[src/rtl/mem2apb_pkg.sv]
// Shared types and helpers for the core-to-APB bridge.
package mem2apb_pkg;

  // Bridge sequencing: one transfer in flight, APB SETUP/ACCESS, then a
  // single response cycle back to the core.
  typedef enum logic [1:0] {
    IDLE   = 2'd0,
    SETUP  = 2'd1,
    ACCESS = 2'd2,
    RESP   = 2'd3
  } state_e;

  // Width needed to count up to n, never less than one bit so a disabled
  // timeout (n = 0) still yields a legal vector width.
  function automatic int unsigned cnt_width(input int unsigned n);
    int unsigned w;
    w = $clog2(n + 1);
    return (w < 1) ? 1 : w;
  endfunction

endpackage

[src/rtl/mem2apb_bridge_if.sv]
// APB3 bus bundle. The initiator uses Master, the peripheral node uses Slave.
interface APB_BUS #(
  parameter int unsigned ADDR_WIDTH = 32,
  parameter int unsigned DATA_WIDTH = 32
);
  logic [ADDR_WIDTH-1:0] paddr;
  logic [DATA_WIDTH-1:0] pwdata;
  logic                  pwrite;
  logic                  psel;
  logic                  penable;
  logic [DATA_WIDTH-1:0] prdata;
  logic                  pready;
  logic                  pslverr;

  modport Master (
    output paddr, pwdata, pwrite, psel, penable,
    input  prdata, pready, pslverr
  );

  modport Slave (
    input  paddr, pwdata, pwrite, psel, penable,
    output prdata, pready, pslverr
  );
endinterface

[src/rtl/apb_timeout_cnt.sv]
// Counts ACCESS cycles spent waiting for PREADY and flags the last allowed
// cycle. With TIMEOUT_CYCLES = 0 the counter is removed and never fires.
module apb_timeout_cnt
  import mem2apb_pkg::*;
#(
  parameter int unsigned TIMEOUT_CYCLES = 255
) (
  input  logic clk_i,
  input  logic rst_ni,
  input  logic clr_i,
  input  logic en_i,
  output logic tc_o
);

  localparam int unsigned CW = cnt_width(TIMEOUT_CYCLES);

  if (TIMEOUT_CYCLES == 0) begin : g_off
    logic unused_ctrl;
    assign unused_ctrl = clr_i ^ en_i ^ clk_i ^ rst_ni;
    assign tc_o        = 1'b0;
  end else begin : g_on
    // The counter holds the number of wait cycles already spent; when it
    // reads N-1 the current wait cycle is the N-th, so the count reaches N
    // exactly as the bridge gives up.
    localparam logic [CW-1:0] LAST = CW'(TIMEOUT_CYCLES - 1);

    logic [CW-1:0] cnt_q, cnt_d;

    // Next count: clear wins over increment.
    always_comb begin
      cnt_d = cnt_q;
      if (clr_i) begin
        cnt_d = '0;
      end else if (en_i) begin
        cnt_d = cnt_q + CW'(1);
      end
    end

    // Count register with synchronous reset.
    always_ff @(posedge clk_i) begin
      if (!rst_ni) begin
        cnt_q <= '0;
      end else begin
        cnt_q <= cnt_d;
      end
    end

    assign tc_o = (cnt_q == LAST);
  end

endmodule

[src/rtl/mem2apb_bridge.sv]
// Single-outstanding bridge from the core req/gnt/rvalid data port to an
// APB3 initiator, with PREADY timeout and partial-write rejection.
module mem2apb_bridge
  import mem2apb_pkg::*;
#(
  parameter int unsigned APB_ADDR_WIDTH = 32,
  parameter int unsigned APB_DATA_WIDTH = 32,
  parameter int unsigned TIMEOUT_CYCLES = 255
) (
  input  logic                        clk_i,
  input  logic                        rst_ni,
  input  logic                        req_i,
  output logic                        gnt_o,
  input  logic [APB_ADDR_WIDTH-1:0]   addr_i,
  input  logic                        we_i,
  input  logic [APB_DATA_WIDTH/8-1:0] be_i,
  input  logic [APB_DATA_WIDTH-1:0]   wdata_i,
  output logic                        rvalid_o,
  output logic [APB_DATA_WIDTH-1:0]   rdata_o,
  output logic                        err_o,
  APB_BUS.Master                      apb_master
);

  state_e                      state_q, state_d;
  logic [APB_ADDR_WIDTH-1:0]   paddr_q, paddr_d;
  logic [APB_DATA_WIDTH-1:0]   pwdata_q, pwdata_d;
  logic                        pwrite_q, pwrite_d;
  logic [APB_DATA_WIDTH-1:0]   rdata_q, rdata_d;
  logic                        err_q, err_d;

  logic reject;
  logic cnt_clr;
  logic cnt_en;
  logic timeout;

  // APB3 has no strobes, so a write that does not cover the whole word
  // cannot be performed faithfully and is refused without touching the bus.
  assign reject  = we_i && (be_i != '1);
  assign cnt_clr = (state_q == IDLE) && req_i && !reject;
  assign cnt_en  = (state_q == ACCESS) && !apb_master.pready;

  apb_timeout_cnt #(
    .TIMEOUT_CYCLES (TIMEOUT_CYCLES)
  ) u_timeout_cnt (
    .clk_i  (clk_i),
    .rst_ni (rst_ni),
    .clr_i  (cnt_clr),
    .en_i   (cnt_en),
    .tc_o   (timeout)
  );

  // Next-state and datapath capture for the transfer sequencer.
  // NOTE: every signal gets its default first so no path leaves it unassigned, which would infer a latch.
  always_comb begin
    state_d  = state_q;
    paddr_d  = paddr_q;
    pwdata_d = pwdata_q;
    pwrite_d = pwrite_q;
    rdata_d  = rdata_q;
    err_d    = err_q;
    gnt_o    = 1'b0;

    unique case (state_q)
      IDLE: begin
        gnt_o = req_i;
        if (req_i) begin
          paddr_d  = {addr_i[APB_ADDR_WIDTH-1:2], 2'b00};
          pwrite_d = we_i;
          pwdata_d = wdata_i;
          if (reject) begin
            rdata_d = '0;
            err_d   = 1'b1;
            state_d = RESP;
          end else begin
            state_d = SETUP;
          end
        end
      end
      SETUP: begin
        state_d = ACCESS;
      end
      ACCESS: begin
        // PREADY is checked before the timeout so a completion on the last
        // allowed cycle is reported normally.
        if (apb_master.pready) begin
          rdata_d = pwrite_q ? '0 : apb_master.prdata;
          err_d   = apb_master.pslverr;
          state_d = RESP;
        end else if (timeout) begin
          rdata_d = '0;
          err_d   = 1'b1;
          state_d = RESP;
        end
      end
      RESP: begin
        state_d = IDLE;
      end
      default: begin
        state_d = IDLE;
      end
    endcase
  end

  // State and datapath registers.
  // NOTE: non-blocking assignments keep every register sampling pre-edge values, independent of statement order.
  always_ff @(posedge clk_i) begin
    if (!rst_ni) begin
      state_q  <= IDLE;
      paddr_q  <= '0;
      pwdata_q <= '0;
      pwrite_q <= 1'b0;
      rdata_q  <= '0;
      err_q    <= 1'b0;
    end else begin
      state_q  <= state_d;
      paddr_q  <= paddr_d;
      pwdata_q <= pwdata_d;
      pwrite_q <= pwrite_d;
      rdata_q  <= rdata_d;
      err_q    <= err_d;
    end
  end

  // Bus controls decode straight from the state register, so leaving
  // ACCESS (completion, timeout or reset) drops PSEL/PENABLE at that edge.
  assign apb_master.psel    = (state_q == SETUP) || (state_q == ACCESS);
  assign apb_master.penable = (state_q == ACCESS);
  assign apb_master.paddr   = paddr_q;
  assign apb_master.pwdata  = pwdata_q;
  assign apb_master.pwrite  = pwrite_q;

  assign rvalid_o = (state_q == RESP);
  assign rdata_o  = rdata_q;
  assign err_o    = err_q;

  // Word-aligned APB: the byte offset of the request address is dropped.
  logic unused_addr;
  assign unused_addr = ^addr_i[1:0];

endmodule

[src/flat_wrapper.sv]
// flat-port wrapper written by rule: the top's interface ports become plain ports
module mem2apb_bridge_flat import mem2apb_pkg::*;
#(
  parameter int unsigned APB_ADDR_WIDTH = 32,
  parameter int unsigned APB_DATA_WIDTH = 32,
  parameter int unsigned TIMEOUT_CYCLES = 255
)
  (clk_i, rst_ni, req_i, gnt_o, addr_i, we_i, be_i, wdata_i, rvalid_o, rdata_o, err_o, apb_master_paddr, apb_master_pwdata, apb_master_pwrite, apb_master_psel, apb_master_penable, apb_master_prdata, apb_master_pready, apb_master_pslverr);
  APB_BUS #(.ADDR_WIDTH(32), .DATA_WIDTH(32)) apb_master_i ();
  input  logic clk_i;
  input  logic rst_ni;
  input  logic req_i;
  output logic gnt_o;
  input  logic [APB_ADDR_WIDTH-1:0] addr_i;
  input  logic we_i;
  input  logic [APB_DATA_WIDTH/8-1:0] be_i;
  input  logic [APB_DATA_WIDTH-1:0] wdata_i;
  output logic rvalid_o;
  output logic [APB_DATA_WIDTH-1:0] rdata_o;
  output logic err_o;
  output wire logic [$bits(apb_master_i.paddr)-1:0] apb_master_paddr;
  output wire logic [$bits(apb_master_i.pwdata)-1:0] apb_master_pwdata;
  output wire logic [$bits(apb_master_i.pwrite)-1:0] apb_master_pwrite;
  output wire logic [$bits(apb_master_i.psel)-1:0] apb_master_psel;
  output wire logic [$bits(apb_master_i.penable)-1:0] apb_master_penable;
  input wire logic [$bits(apb_master_i.prdata)-1:0] apb_master_prdata;
  input wire logic [$bits(apb_master_i.pready)-1:0] apb_master_pready;
  input wire logic [$bits(apb_master_i.pslverr)-1:0] apb_master_pslverr;
  assign apb_master_paddr = apb_master_i.paddr;
  assign apb_master_pwdata = apb_master_i.pwdata;
  assign apb_master_pwrite = apb_master_i.pwrite;
  assign apb_master_psel = apb_master_i.psel;
  assign apb_master_penable = apb_master_i.penable;
  assign apb_master_i.prdata = apb_master_prdata;
  assign apb_master_i.pready = apb_master_pready;
  assign apb_master_i.pslverr = apb_master_pslverr;
  mem2apb_bridge #(.APB_ADDR_WIDTH(APB_ADDR_WIDTH), .APB_DATA_WIDTH(APB_DATA_WIDTH), .TIMEOUT_CYCLES(TIMEOUT_CYCLES)) u_core (.clk_i(clk_i), .rst_ni(rst_ni), .req_i(req_i), .gnt_o(gnt_o), .addr_i(addr_i), .we_i(we_i), .be_i(be_i), .wdata_i(wdata_i), .rvalid_o(rvalid_o), .rdata_o(rdata_o), .err_o(err_o), .apb_master(apb_master_i));
endmodule
[config.mk]
export PLATFORM = asap7
export DESIGN_NAME = mem2apb_bridge_flat
export DESIGN_NICKNAME = d
export VERILOG_FILES = /design/src/rtl/mem2apb_pkg.sv /design/src/rtl/mem2apb_bridge_if.sv /design/src/rtl/apb_timeout_cnt.sv /design/src/rtl/mem2apb_bridge.sv /design/src/flat_wrapper.sv
export SDC_FILE = /design/constraint.sdc
export NUM_CORES = 1
export LEC_CHECK = 0
export ABC_AREA = 1
export BUFFER_PORTS_ARGS = -buffer_cell BUFx2_ASAP7_75t_R
export CORE_MARGIN = 1.2
export CORE_UTILIZATION = 24
export CORNER = BC
export DETAILED_ROUTE_END_ITERATION = 10
export SKIP_CTS_REPAIR_TIMING = 1
export SLEW_MARGIN = 15
export SYNTH_ARGS = -nofsm -noshare
export SYNTH_HDL_FRONTEND = slang
export SYNTH_SLANG_ARGS = --single-unit
[constraint.sdc]
# times in ps, capacitances in fF
create_clock -name clk_i -period 224 [get_ports clk_i]
set_input_delay 11.2 -clock clk_i [delete_from_list [all_inputs] [get_ports clk_i]]
set_output_delay 11.2 -clock clk_i [all_outputs]
set_load 1 [all_outputs]
==> metrics.yaml, run 1 <==
run_status:
  status: "finished, final reports clean"
synth:
  synth_cell_types: 25
  synth_most_common_cell: "DFFHQNx1"
  ys_top_cells_by_area: "DFFHQNx1 45%, OA211x2 11%, OR4x1 9.3%"
  async_flop_share: 0
  syn-cell-area_sq_um: 68.9
  synthCells: 539
  yosys.area.top_type: "DFFHQNx1"
  synthTopCellsByCount: "106 x DFFHQNx1, 105 x INVx1, 63 x OA211x2, 63 x OR4x1, 42 x NAND2x1"
  synth-seq-area-share: 0.449
  syn_area_per_cell_sq_um: 0.128
  synth_ff_type: "DFFHQNx1"
  ys.warnings.count: 1
  synth_top_area_share: 0.449
  postSynthRegisterBits: 106
cts:
  clock_latency_ps: 51
  cts_root_buffer: "BUFx4"
  clock-sinks: 106
  cts_tree: "built"
  htreeDepth: 3
  clkTransAtPathRegs_ps: 25
  cts_buffer_depth: 2
  cts_made_buffers: 9
drt:
  drt_wl_total_mm: 1.94
  vias: 6127
  top_layer_used: "M5"
  via_per_inst: 6.02
  first_pass_iters: 4
  wl_m2_um: 744
  wl_per_cell_um: 1.91
  wl_m3_um: 869
  detail-route-antenna-nets: 0
  route.m4.wl_um: 205
  drc: 0
  drt_iter0_markers: 145
global_route:
  grt_pass1_vias: 5119
  grt_pass1_wl_mm: 2.72
  track_usage: 0.0577
  gr-total-overflow: 0
  grt_max_degree: 66
place:
  post-place-ws_ps: 21.8
  dpl.hpwl_mm: 1.28
  routabilityCongestion: 0.527
  place_area_sq_um: 85.6
  port_buffers: 203
  dp_cells: 834
worst_hold_path:
  hold_end: "u_core.state_q[1]"
  whs_path_depth: 5
  hold_path.class: "input pin to flip-flop"
  hp-start: "be_i[0]"
die:
  die_area_sq_um: 374
  num_rows: 62
  die_x_um: 19.3
  fp.coreArea_sq_um: 283
  pin_count: 208
  die_y_um: 19.3
  start_util: 0.244
timing:
  setup_violations: 0
  hold_ws_ps: 4.57
  rsz0062_at_grt: "false"
  fin_crit_sh: 0.957
  tightest_slew_ps: 149
  hold_violations: 0
  fmax_mhz: 4670
  drv_slew: 0
  clock_skew_ps: 3.52
  finalSetupTns_ps: 0
  relSlewSlack: 0.535
  min_period_ps: 214
  fin_ws_ps: 9.72
setup_path:
  ff2ff_path_depth: 7
  cp_max_fo: 35
  crit_path_end_kind: "primary output"
  r2r_end: "u_core.rdata_o[4]"
  reg2reg_slack_ps: 23
  crit_path_start: "u_core.state_q[0]"
  arrival_ps: 203
  reg2reg_from: "u_core.state_q[0]"
  worst_ep_required_time_ps: 213
  worstSetupPathType: "flip-flop to primary output"
  startpoint_type: "flip-flop"
cells_and_area:
  antenna_cells: 0
  drive_gt1_frac: 0.535
  nets: 994
  syn2layout_area_growth_pct: 45.1
  fin_util: 0.353
  final_area_sq_um: 100
  final_cells: 1017
  fillers: 1334
run:
  cap_violations: 0
power_and_ir_drop:
  combinationalPowerShare: 0.306
  p_total_mw: 1.80
  p_int_mw: 1.21
  power.density_nw_per_um2: 18000
  switching_power_mw: 0.587
  clkPwrFrac: 0.231
  leakage_nw: 61.6
  ir_worst_vdd_v: 0.00494
  p_seq_frac: 0.462
  p_sw_frac: 0.326
state kept, by name, summed over array words and instances (netlist names):
signal	flops
u_core.apb_master.pwdata	32
u_core.rdata_o	32
u_core.apb_master.pwrite	1
u_core.u_timeout_cnt.g_on.cnt_q	8
u_core.state_q	2
u_core.apb_master.paddr	30
u_core.err_o	1
placed cells by master (no fill, tap or decap), types with 2 or more instances in the layout:
| cell type | synthesis | routed |
|---|---|---|
| INVx5 | 0 | 3 |
| DFFHQNx1 | 106 | 105 |
| INVx2 | 2 | 2 |
| NOR2x1 | 10 | 10 |
| TIELOx1 | 1 | 2 |
| NAND2x2 | 2 | 2 |
| BUFx6f | 1 | 11 |
| BUFx3 | 7 | 5 |
| OA211x2 | 63 | 63 |
| AND2x2 | 3 | 3 |
| AO21x1 | 4 | 4 |
| OAI21x1 | 36 | 36 |
| BUFx4 | 0 | 9 |
| AOI21x1 | 38 | 38 |
| OR4x1 | 63 | 63 |
| BUFx2 | 41 | 371 |
| INVx1 | 105 | 105 |
| NAND2x1 | 42 | 42 |
| AND3x1 | 7 | 7 |
power groups by stage:
stage               Sequential [mW]  Combinational [mW]  Clock, mW
finish                        0.832               0.552      0.417
detailed placement            0.860               0.488          0
global placement              0.860               0.488          0
global route                  0.835               0.581      0.445
floorplan                     0.856               0.334          0
CTS                           0.832               0.490      0.428
how the worst max path moves through the flow:
stage	endpoint	slack [ps]	depth (start not counted)
after detailed placement	u_core.rdata_o[0]	22	6
after floorplan	u_core.state_q[1]	46	8
after CTS	gnt_o	-9	4
after global placement	u_core.rdata_o[14]	22	6
final	gnt_o	10	4
after global routing	gnt_o	2	4
critical path, stage by stage, from the launching register on:
cell,delay [ps]
DFFHQNx2,53
BUFx3,20
AND3x1,28
BUFx6f,24
BUFx2,21
layer usage:
metal / up-vias / GRT usage
M7: - / 0
M4: 112 / 0.0365
M6: 0 / 0
M5: 0 / 0.0289
M2: 3142 / 0.124
M3: 372 / 0.0977
M1: 2501 / -
kinds of logic after synthesis:
| logic type | Yosys count | synth area share |
|---|---|---|
| compound gates | 143 | 0.241 |
| xor+xnor | 1 | 0.00233 |
| buf+inv | 157 | 0.124 |
| flops | 106 | 0.449 |
| other cells | 1 | 0.000635 |
| simple gates | 131 | 0.183 |
final cells by class:
cell class | count | area, sq um | share of cell area
Multi-Input combinational cell | 275 | 29.4 | 0.294
Clock buffer | 10 | 0.991 | 0.00992
Inverter | 108 | 4.80 | 0.0480
Clock inverter | 6 | 1.12 | 0.0112
Tap cell | 124 | 3.62 | 0.0362
Sequential cell | 106 | 30.9 | 0.309
Timing Repair Buffer | 386 | 29.0 | 0.290
Tie cell | 2 | 0.0875 | 0.000875
Note: power is estimated with default switching activity, not from simulation.
==> inputs of run 2 (changes only) <==
==> constraint.sdc (replaced) <==
# times in ps, capacitances in fF
create_clock -name clk_i -period 180 [get_ports clk_i]
set_input_delay 9 -clock clk_i [delete_from_list [all_inputs] [get_ports clk_i]]
set_output_delay 9 -clock clk_i [all_outputs]
set_load 1 [all_outputs]
==> run 2 against run 1 <==
Combinational power increased by 33%. Via count increased by 2.2%. Global-route usage is essentially flat. Final area rose by 2.9%. Sequential share of layout area decreased by 0.86 points. Worst hold slack worse by 1.5 ps. Non-clock buffer count is 19 higher. Largest cell class is now non-clock buffers. Register-to-register slack worse by 23 ps.
==> metrics.yaml, run 2 (synthesized netlist as in run 1, its figures left out) <==
timing:
  tightest_slew_ps: 124  # was 149 ps
  relSlewSlack: 0.612  # was 0.535
  clock_skew_ps: 3.38  # was 3.52 ps
  finalSetupTns_ps: 0  # unchanged
  rsz0062_at_grt: "true"  # was false
  fmax_mhz: 5560
  hold_violations: 0  # unchanged
  setup_violations: 0  # unchanged
  fin_crit_sh: 0.999
  drv_slew: 0  # unchanged
  min_period_ps: 180
die:
  die_area_sq_um: 374  # unchanged
  die_y_um: 19.3  # unchanged
  pin_count: 208  # unchanged
  fp.coreArea_sq_um: 283  # unchanged
  start_util: 0.244  # unchanged
  num_rows: 62  # unchanged
  die_x_um: 19.3  # unchanged
global_route:
  track_usage: 0.0576  # was 0.0577
  grt_pass1_vias: 5128  # was 5119
  grt_pass1_wl_mm: 2.70  # was 2.72 mm
  gr-total-overflow: 0  # unchanged
  grt_max_degree: 66  # unchanged
cells_and_area:
  multi_input_area_sq_um: 29.5  # was 29.4 sq um
  drive_gt1_frac: 0.546  # was 0.535
  fin_util: 0.363  # was 0.353
  final_cell_mix: "370 x BUFx2, 105 x INVx1, 105 x DFFHQNx1"  # was 371 x BUFx2, 105 x INVx1, 105 x DFFHQNx1
  mostFrequentLayoutCell: "BUFx2"  # unchanged
  antenna_cells: 0  # unchanged
  syn2layout_area_growth_pct: 49.2  # was 45.1%
  fillers: 1284  # was 1334
  nets: 1013  # was 994
  regArea_sq_um: 30.9  # unchanged
drt:
  route.m4.wl_um: 212  # was 205 um
  drt_wl_total_mm: 2.01  # was 1.94 mm
  first_pass_iters: 3  # was 4
  detail-route-antenna-nets: 0  # unchanged
  vias: 6263  # was 6127
  drt_iter0_markers: 110  # was 145
  wl_m2_um: 788  # was 744 um
  wl_per_cell_um: 1.94  # was 1.91 um
  wl_m3_um: 882  # was 869 um
  drc: 0  # unchanged
  via_per_inst: 6.05  # was 6.02
run_status:
  status: "finished, final reports clean"  # unchanged
power_and_ir_drop:
  ir_worst_vdd_v: 0.00567  # was 0.00494 V
  p_total_mw: 2.41  # was 1.80 mW
  power.density_nw_per_um2: 23400  # was 18000 nW/um^2
  leakage_nw: 62.8  # was 61.6 nW
place:
  port_buffers: 203  # unchanged
  routabilityCongestion: 0.535  # was 0.527
  dpl.hpwl_mm: 1.31  # was 1.28 mm
cts:
  cts_buffer_depth: 2  # unchanged
  clkTransAtPathRegs_ps: 24  # was 25 ps
  cts_tree: "built"  # unchanged
  clock-sinks: 106  # unchanged
  htreeDepth: 3  # unchanged
  clock_latency_ps: 51  # about the same
  cts_root_buffer: "BUFx4"  # unchanged
  cts_made_buffers: 9  # unchanged
setup_path:
  cp_top_family: "flip-flops"  # was buffers and inverters
  arrival_ps: 221  # was 203 ps
  startpoint_type: "flip-flop"  # unchanged
  cp_cell_sequence: "BUFx3, NAND2x2, NOR2x2, OAI21x1, NAND2x2, BUFx3, OAI21x1, AOI21x1"  # was BUFx3, AND3x1, BUFx6f, BUFx2
  crit_path_end_kind: "flip-flop"  # was primary output
  max_stage_delay_ps: 51  # was 53 ps
  cp_num_buf_inv: 2  # was 3
  cp_max_fo: 6  # was 35
  worst_ep_required_time_ps: 221  # was 213 ps
  critPathSlowestCell: "DFFHQNx2"  # unchanged
  worstSetupPathType: "flip-flop to flip-flop"  # was flip-flop to primary output
run:
  cap_violations: 0  # unchanged
worst_hold_path:
  hold_path.class: "input pin to flip-flop"  # unchanged
run 2: changes by cell type in the layout (fill, tap and decap cells not counted), sizes merged:
cell	delta
BUF	+21
INV	-2
run 2: layer usage:
layer | up-vias | share of wire | track usage
M1 | 2539 | - | -
M2 | 3229 | 0.39 | 0.130
M3 | 379 | 0.44 | 0.0941
M4 | 116 | 0.11 | 0.0328
M5 | 0 | 0.061 | 0.0296
M6 | 0 | 0 | 0
M7 | - | 0 | 0
run 2: cell type report:
type | instances | share of cell area
Tie cell | 2 | 0.000851
Clock inverter | 4 | 0.00794
Tap cell | 124 | 0.0352
Clock buffer | 12 | 0.0186
Sequential cell | 106 | 0.301
Multi-Input combinational cell | 275 | 0.287
Inverter | 108 | 0.0466
Timing Repair Buffer | 405 | 0.303
run 2: final timing paths:
check | start | cells past startpoint | endpoint | slack [ps]
max reg2reg | u_core.state_q[0] | 8 | u_core.rdata_o[31] | 0.1
min | be_i[0] | 5 | u_core.state_q[1] | 3
min reg2reg | u_core.u_timeout_cnt.g_on.cnt_q[3] | 1 | u_core.u_timeout_cnt.g_on.cnt_q[3] | 43
max | u_core.state_q[0] | 8 | u_core.rdata_o[31] | 0.1
run 2: where the power goes:
group / switching (mW) / internal [mW] / leakage [nW]
logic: 0.361 / 0.373 / 43.5
registers: 0.0260 / 1.01 / 17.3
clock network: 0.337 / 0.300 / 2.00
run 2: per-stage QoR:
stage	std cells	hold slack (ps)	instance area (sq um)	worst slack (ps)
after floorplan	540	14.0	68.9	2.25
after global placement	841	27.2	86.3	5.48
after detailed placement	841	27.5	86.3	6.04
after CTS	857	-31.5	89.1	-35.0
after global routing	1036	0.739	103	-9.06
final	1036	3.11	103	0.112
run 2: worst min-delay path: stages:
cell,delay [ps]
BUFx2,10
NAND2x1,6
OAI21x1,17
AOI21x1,7
OA21x2,16
==> inputs of run 3 (changes only) <==
--- a/config.mk
+++ b/config.mk
@@ -10,7 +10,9 @@
 export CORE_MARGIN = 1.2
 export CORE_UTILIZATION = 24
 export CORNER = BC
+export CTS_CLUSTER_DIAMETER = 25
 export DETAILED_ROUTE_END_ITERATION = 10
+export SETUP_SLACK_MARGIN = 20.0
 export SKIP_CTS_REPAIR_TIMING = 1
 export SLEW_MARGIN = 15
 export SYNTH_ARGS = -nofsm -noshare
==> run 3 against run 2 <==
Sequential power barely moved. The run now ends with setup timing unresolved. Combinational power rose by 8.3%. Final cell count rose by 2.2%. Power is 1.2% lower. Critical endpoint is now gnt_o.
==> metrics.yaml, run 3 (synthesized netlist as in run 1, its figures left out) <==
die:
  pin_count: 208  # unchanged
  fp.coreArea_sq_um: 283  # unchanged
  die_area_sq_um: 374  # unchanged
  die_y_um: 19.3  # unchanged
  die_x_um: 19.3  # unchanged
  num_rows: 62  # unchanged
  start_util: 0.244  # unchanged
power_and_ir_drop:
  combinationalPowerShare: 0.334  # was 0.305
  p_int_mw: 1.62  # was 1.68 mW
  p_seq_frac: 0.437  # was 0.430
  leakage_nw: 65.2  # was 62.8 nW
  clkPwrFrac: 0.229  # was 0.265
  p_sw_frac: 0.318  # was 0.301
  ir_worst_vdd_v: 0.00498  # was 0.00567 V
  p_total_mw: 2.38  # was 2.41 mW
  switching_power_mw: 0.755  # was 0.724 mW
  power.density_nw_per_um2: 22500  # was 23400 nW/um^2
drt:
  drt_iter0_markers: 114  # was 110
  first_pass_iters: 4  # was 3
  drt_wl_total_mm: 2.02  # was 2.01 mm
  route.m4.wl_um: 236  # was 212 um
  drc: 0  # unchanged
  via_per_inst: 6.09  # was 6.05
  wl_m2_um: 775  # was 788 um
  wl_per_cell_um: 1.91  # was 1.94 um
  vias: 6449  # was 6263
  wl_m3_um: 901  # was 882 um
  detail-route-antenna-nets: 0  # unchanged
setup_path:
  r2r_end: "u_core.rdata_o[8]"  # was u_core.rdata_o[31]
  worstSetupPathType: "flip-flop to primary output"  # was flip-flop to flip-flop
  ff2ff_path_depth: 9  # was 8
  crit_path_start: "u_core.state_q[1]"  # was u_core.state_q[0]
  cp_num_buf_inv: 3  # was 2
  path_depth: 4  # was 8
  reg2reg_slack_ps: 0.3  # was 0.1 ps
  cp_top_family: "flip-flops"  # unchanged
  max_stage_delay_ps: 56  # was 51 ps
  startpoint_type: "flip-flop"  # unchanged
  reg2reg_from: "u_core.state_q[1]"  # was u_core.state_q[0]
  crit_path_end_kind: "primary output"  # was flip-flop
  cp_max_fo: 5  # was 6
  worst_ep_required_time_ps: 171  # was 221 ps
  arrival_ps: 176  # was 221 ps
  cp_cell_sequence: "BUFx3, AND3x4, BUFx12f, BUFx6f"  # was BUFx3, NAND2x2, NOR2x2, OAI21x1, NAND2x2, BUFx3, OAI21x1, AOI21x1
  critPathSlowestCell: "DFFHQNx2"  # unchanged
timing:
  tightest_slew_ps: 67.3  # was 124 ps
  fin_crit_sh: 1.03  # was 0.999
  fin_ws_ps: -5.47  # was 0.112 ps
  relSlewSlack: 0.790  # was 0.612
  drv_slew: 0  # unchanged
  hold_violations: 0  # unchanged
  min_period_ps: 185  # was 180 ps
  rsz0062_at_grt: "true"  # unchanged
  hold_ws_ps: 2.09  # was 3.11 ps
  setup_violations: 1  # was 0
  finalSetupTns_ps: -5.47  # was 0 ps
  clock_skew_ps: 3.91  # was 3.38 ps
  fmax_mhz: 5390  # was 5560 MHz
cells_and_area:
  nets: 1036  # was 1013
  final_area_sq_um: 106  # was 103 sq um
  mostFrequentLayoutCell: "BUFx2"  # unchanged
  final_cell_mix: "369 x BUFx2, 104 x INVx1, 104 x DFFHQNx1"  # was 370 x BUFx2, 105 x INVx1, 105 x DFFHQNx1
  syn2layout_area_growth_pct: 53.4  # was 49.2%
  fin_util: 0.374  # was 0.363
  antenna_cells: 0  # unchanged
  drive_gt1_frac: 0.563  # was 0.546
  final_cells: 1059  # was 1036
place:
  routabilityCongestion: 0.534  # was 0.535
  port_buffers: 203  # unchanged
  place_area_sq_um: 87.0  # was 86.3 sq um
  dpl.hpwl_mm: 1.30  # was 1.31 mm
  dp_cells: 848  # was 841
  post-place-ws_ps: 3.50  # was 6.04 ps
worst_hold_path:
  hold_path.class: "input pin to flip-flop"  # unchanged
  hold_end: "u_core.apb_master.paddr[8]"  # was u_core.state_q[1]
  whs_path_depth: 4  # was 5
  hp-start: "addr_i[8]"  # was be_i[0]
cts:
  cts_tree: "built"  # unchanged
  cts_buffer_depth: 2  # unchanged
  cts_root_buffer: "BUFx4"  # unchanged
  clock-sinks: 106  # unchanged
  clock_latency_ps: 51  # about the same
  htreeDepth: 3  # unchanged
  cts_made_buffers: 9  # unchanged
  clkTransAtPathRegs_ps: 31  # was 24 ps
global_route:
  gr-total-overflow: 0  # unchanged
  grt_pass1_vias: 5227  # was 5128
  track_usage: 0.0567  # was 0.0576
  grt_pass1_wl_mm: 2.66  # was 2.70 mm
  grt_max_degree: 66  # unchanged
run_status:
  status: "finished with violations"  # was finished, final reports clean
  violations: "setup timing"
run:
  cap_violations: 0  # unchanged
==> run 3: changes by cell type in the layout (fill, tap and decap cells not counted), sizes merged <==
cell | before | now
CKINVDC | 2 | 3
BUF | 417 | 438
INV | 110 | 111
==> run 3: worst max-delay path by stage <==
stage	slack [ps]	to
after floorplan	7	u_core.rdata_o[10]
after global placement	3	u_core.apb_master.paddr[28]
after detailed placement	3	u_core.apb_master.paddr[11]
after CTS	-43	gnt_o
after global routing	-12	gnt_o
final	-5	gnt_o
==> run 3: layer usage <==
| metal | track usage | share of wire | up-vias |
|---|---|---|---|
| M7 | 0 | 0 | - |
| M6 | 0 | 0 | 0 |
| M5 | 0.0263 | 0.052 | 0 |
| M4 | 0.0300 | 0.12 | 124 |
| M3 | 0.0971 | 0.45 | 422 |
| M2 | 0.128 | 0.38 | 3318 |
| M1 | - | - | 2585 |
==> run 3: tightest hold or removal path: stages <==
cell and delay (ps):
BUFx2 10, BUFx2 12, OR4x1 9, OA211x2 16
==> run 3: final cells by class <==
| type | instances | area [sq um] |
|---|---|---|
| well taps | 124 | 3.62 |
| flip-flops and latches | 106 | 30.9 |
| repair buffers | 428 | 34.1 |
| tie cells | 2 | 0.0875 |
| clock buffers | 10 | 1.15 |
| fillers | 1286 | 177 |
| multi-input cells | 275 | 29.7 |
| inverters | 108 | 4.84 |
| clock inverters | 6 | 1.30 |
==> run 3: power by group through the flow <==
| stage | sequential [mW] | combinational [mW] | clock [mW] |
|---|---|---|---|
| 6_report | 1.04 | 0.795 | 0.544 |
| 2_1_floorplan | 1.07 | 0.423 | 0 |
| 3_3_place_gp | 1.07 | 0.627 | 0 |
| 3_5_place_dp | 1.07 | 0.625 | 0 |
| 4_1_cts | 1.04 | 0.627 | 0.556 |
| 5_1_grt | 1.04 | 0.831 | 0.578 |
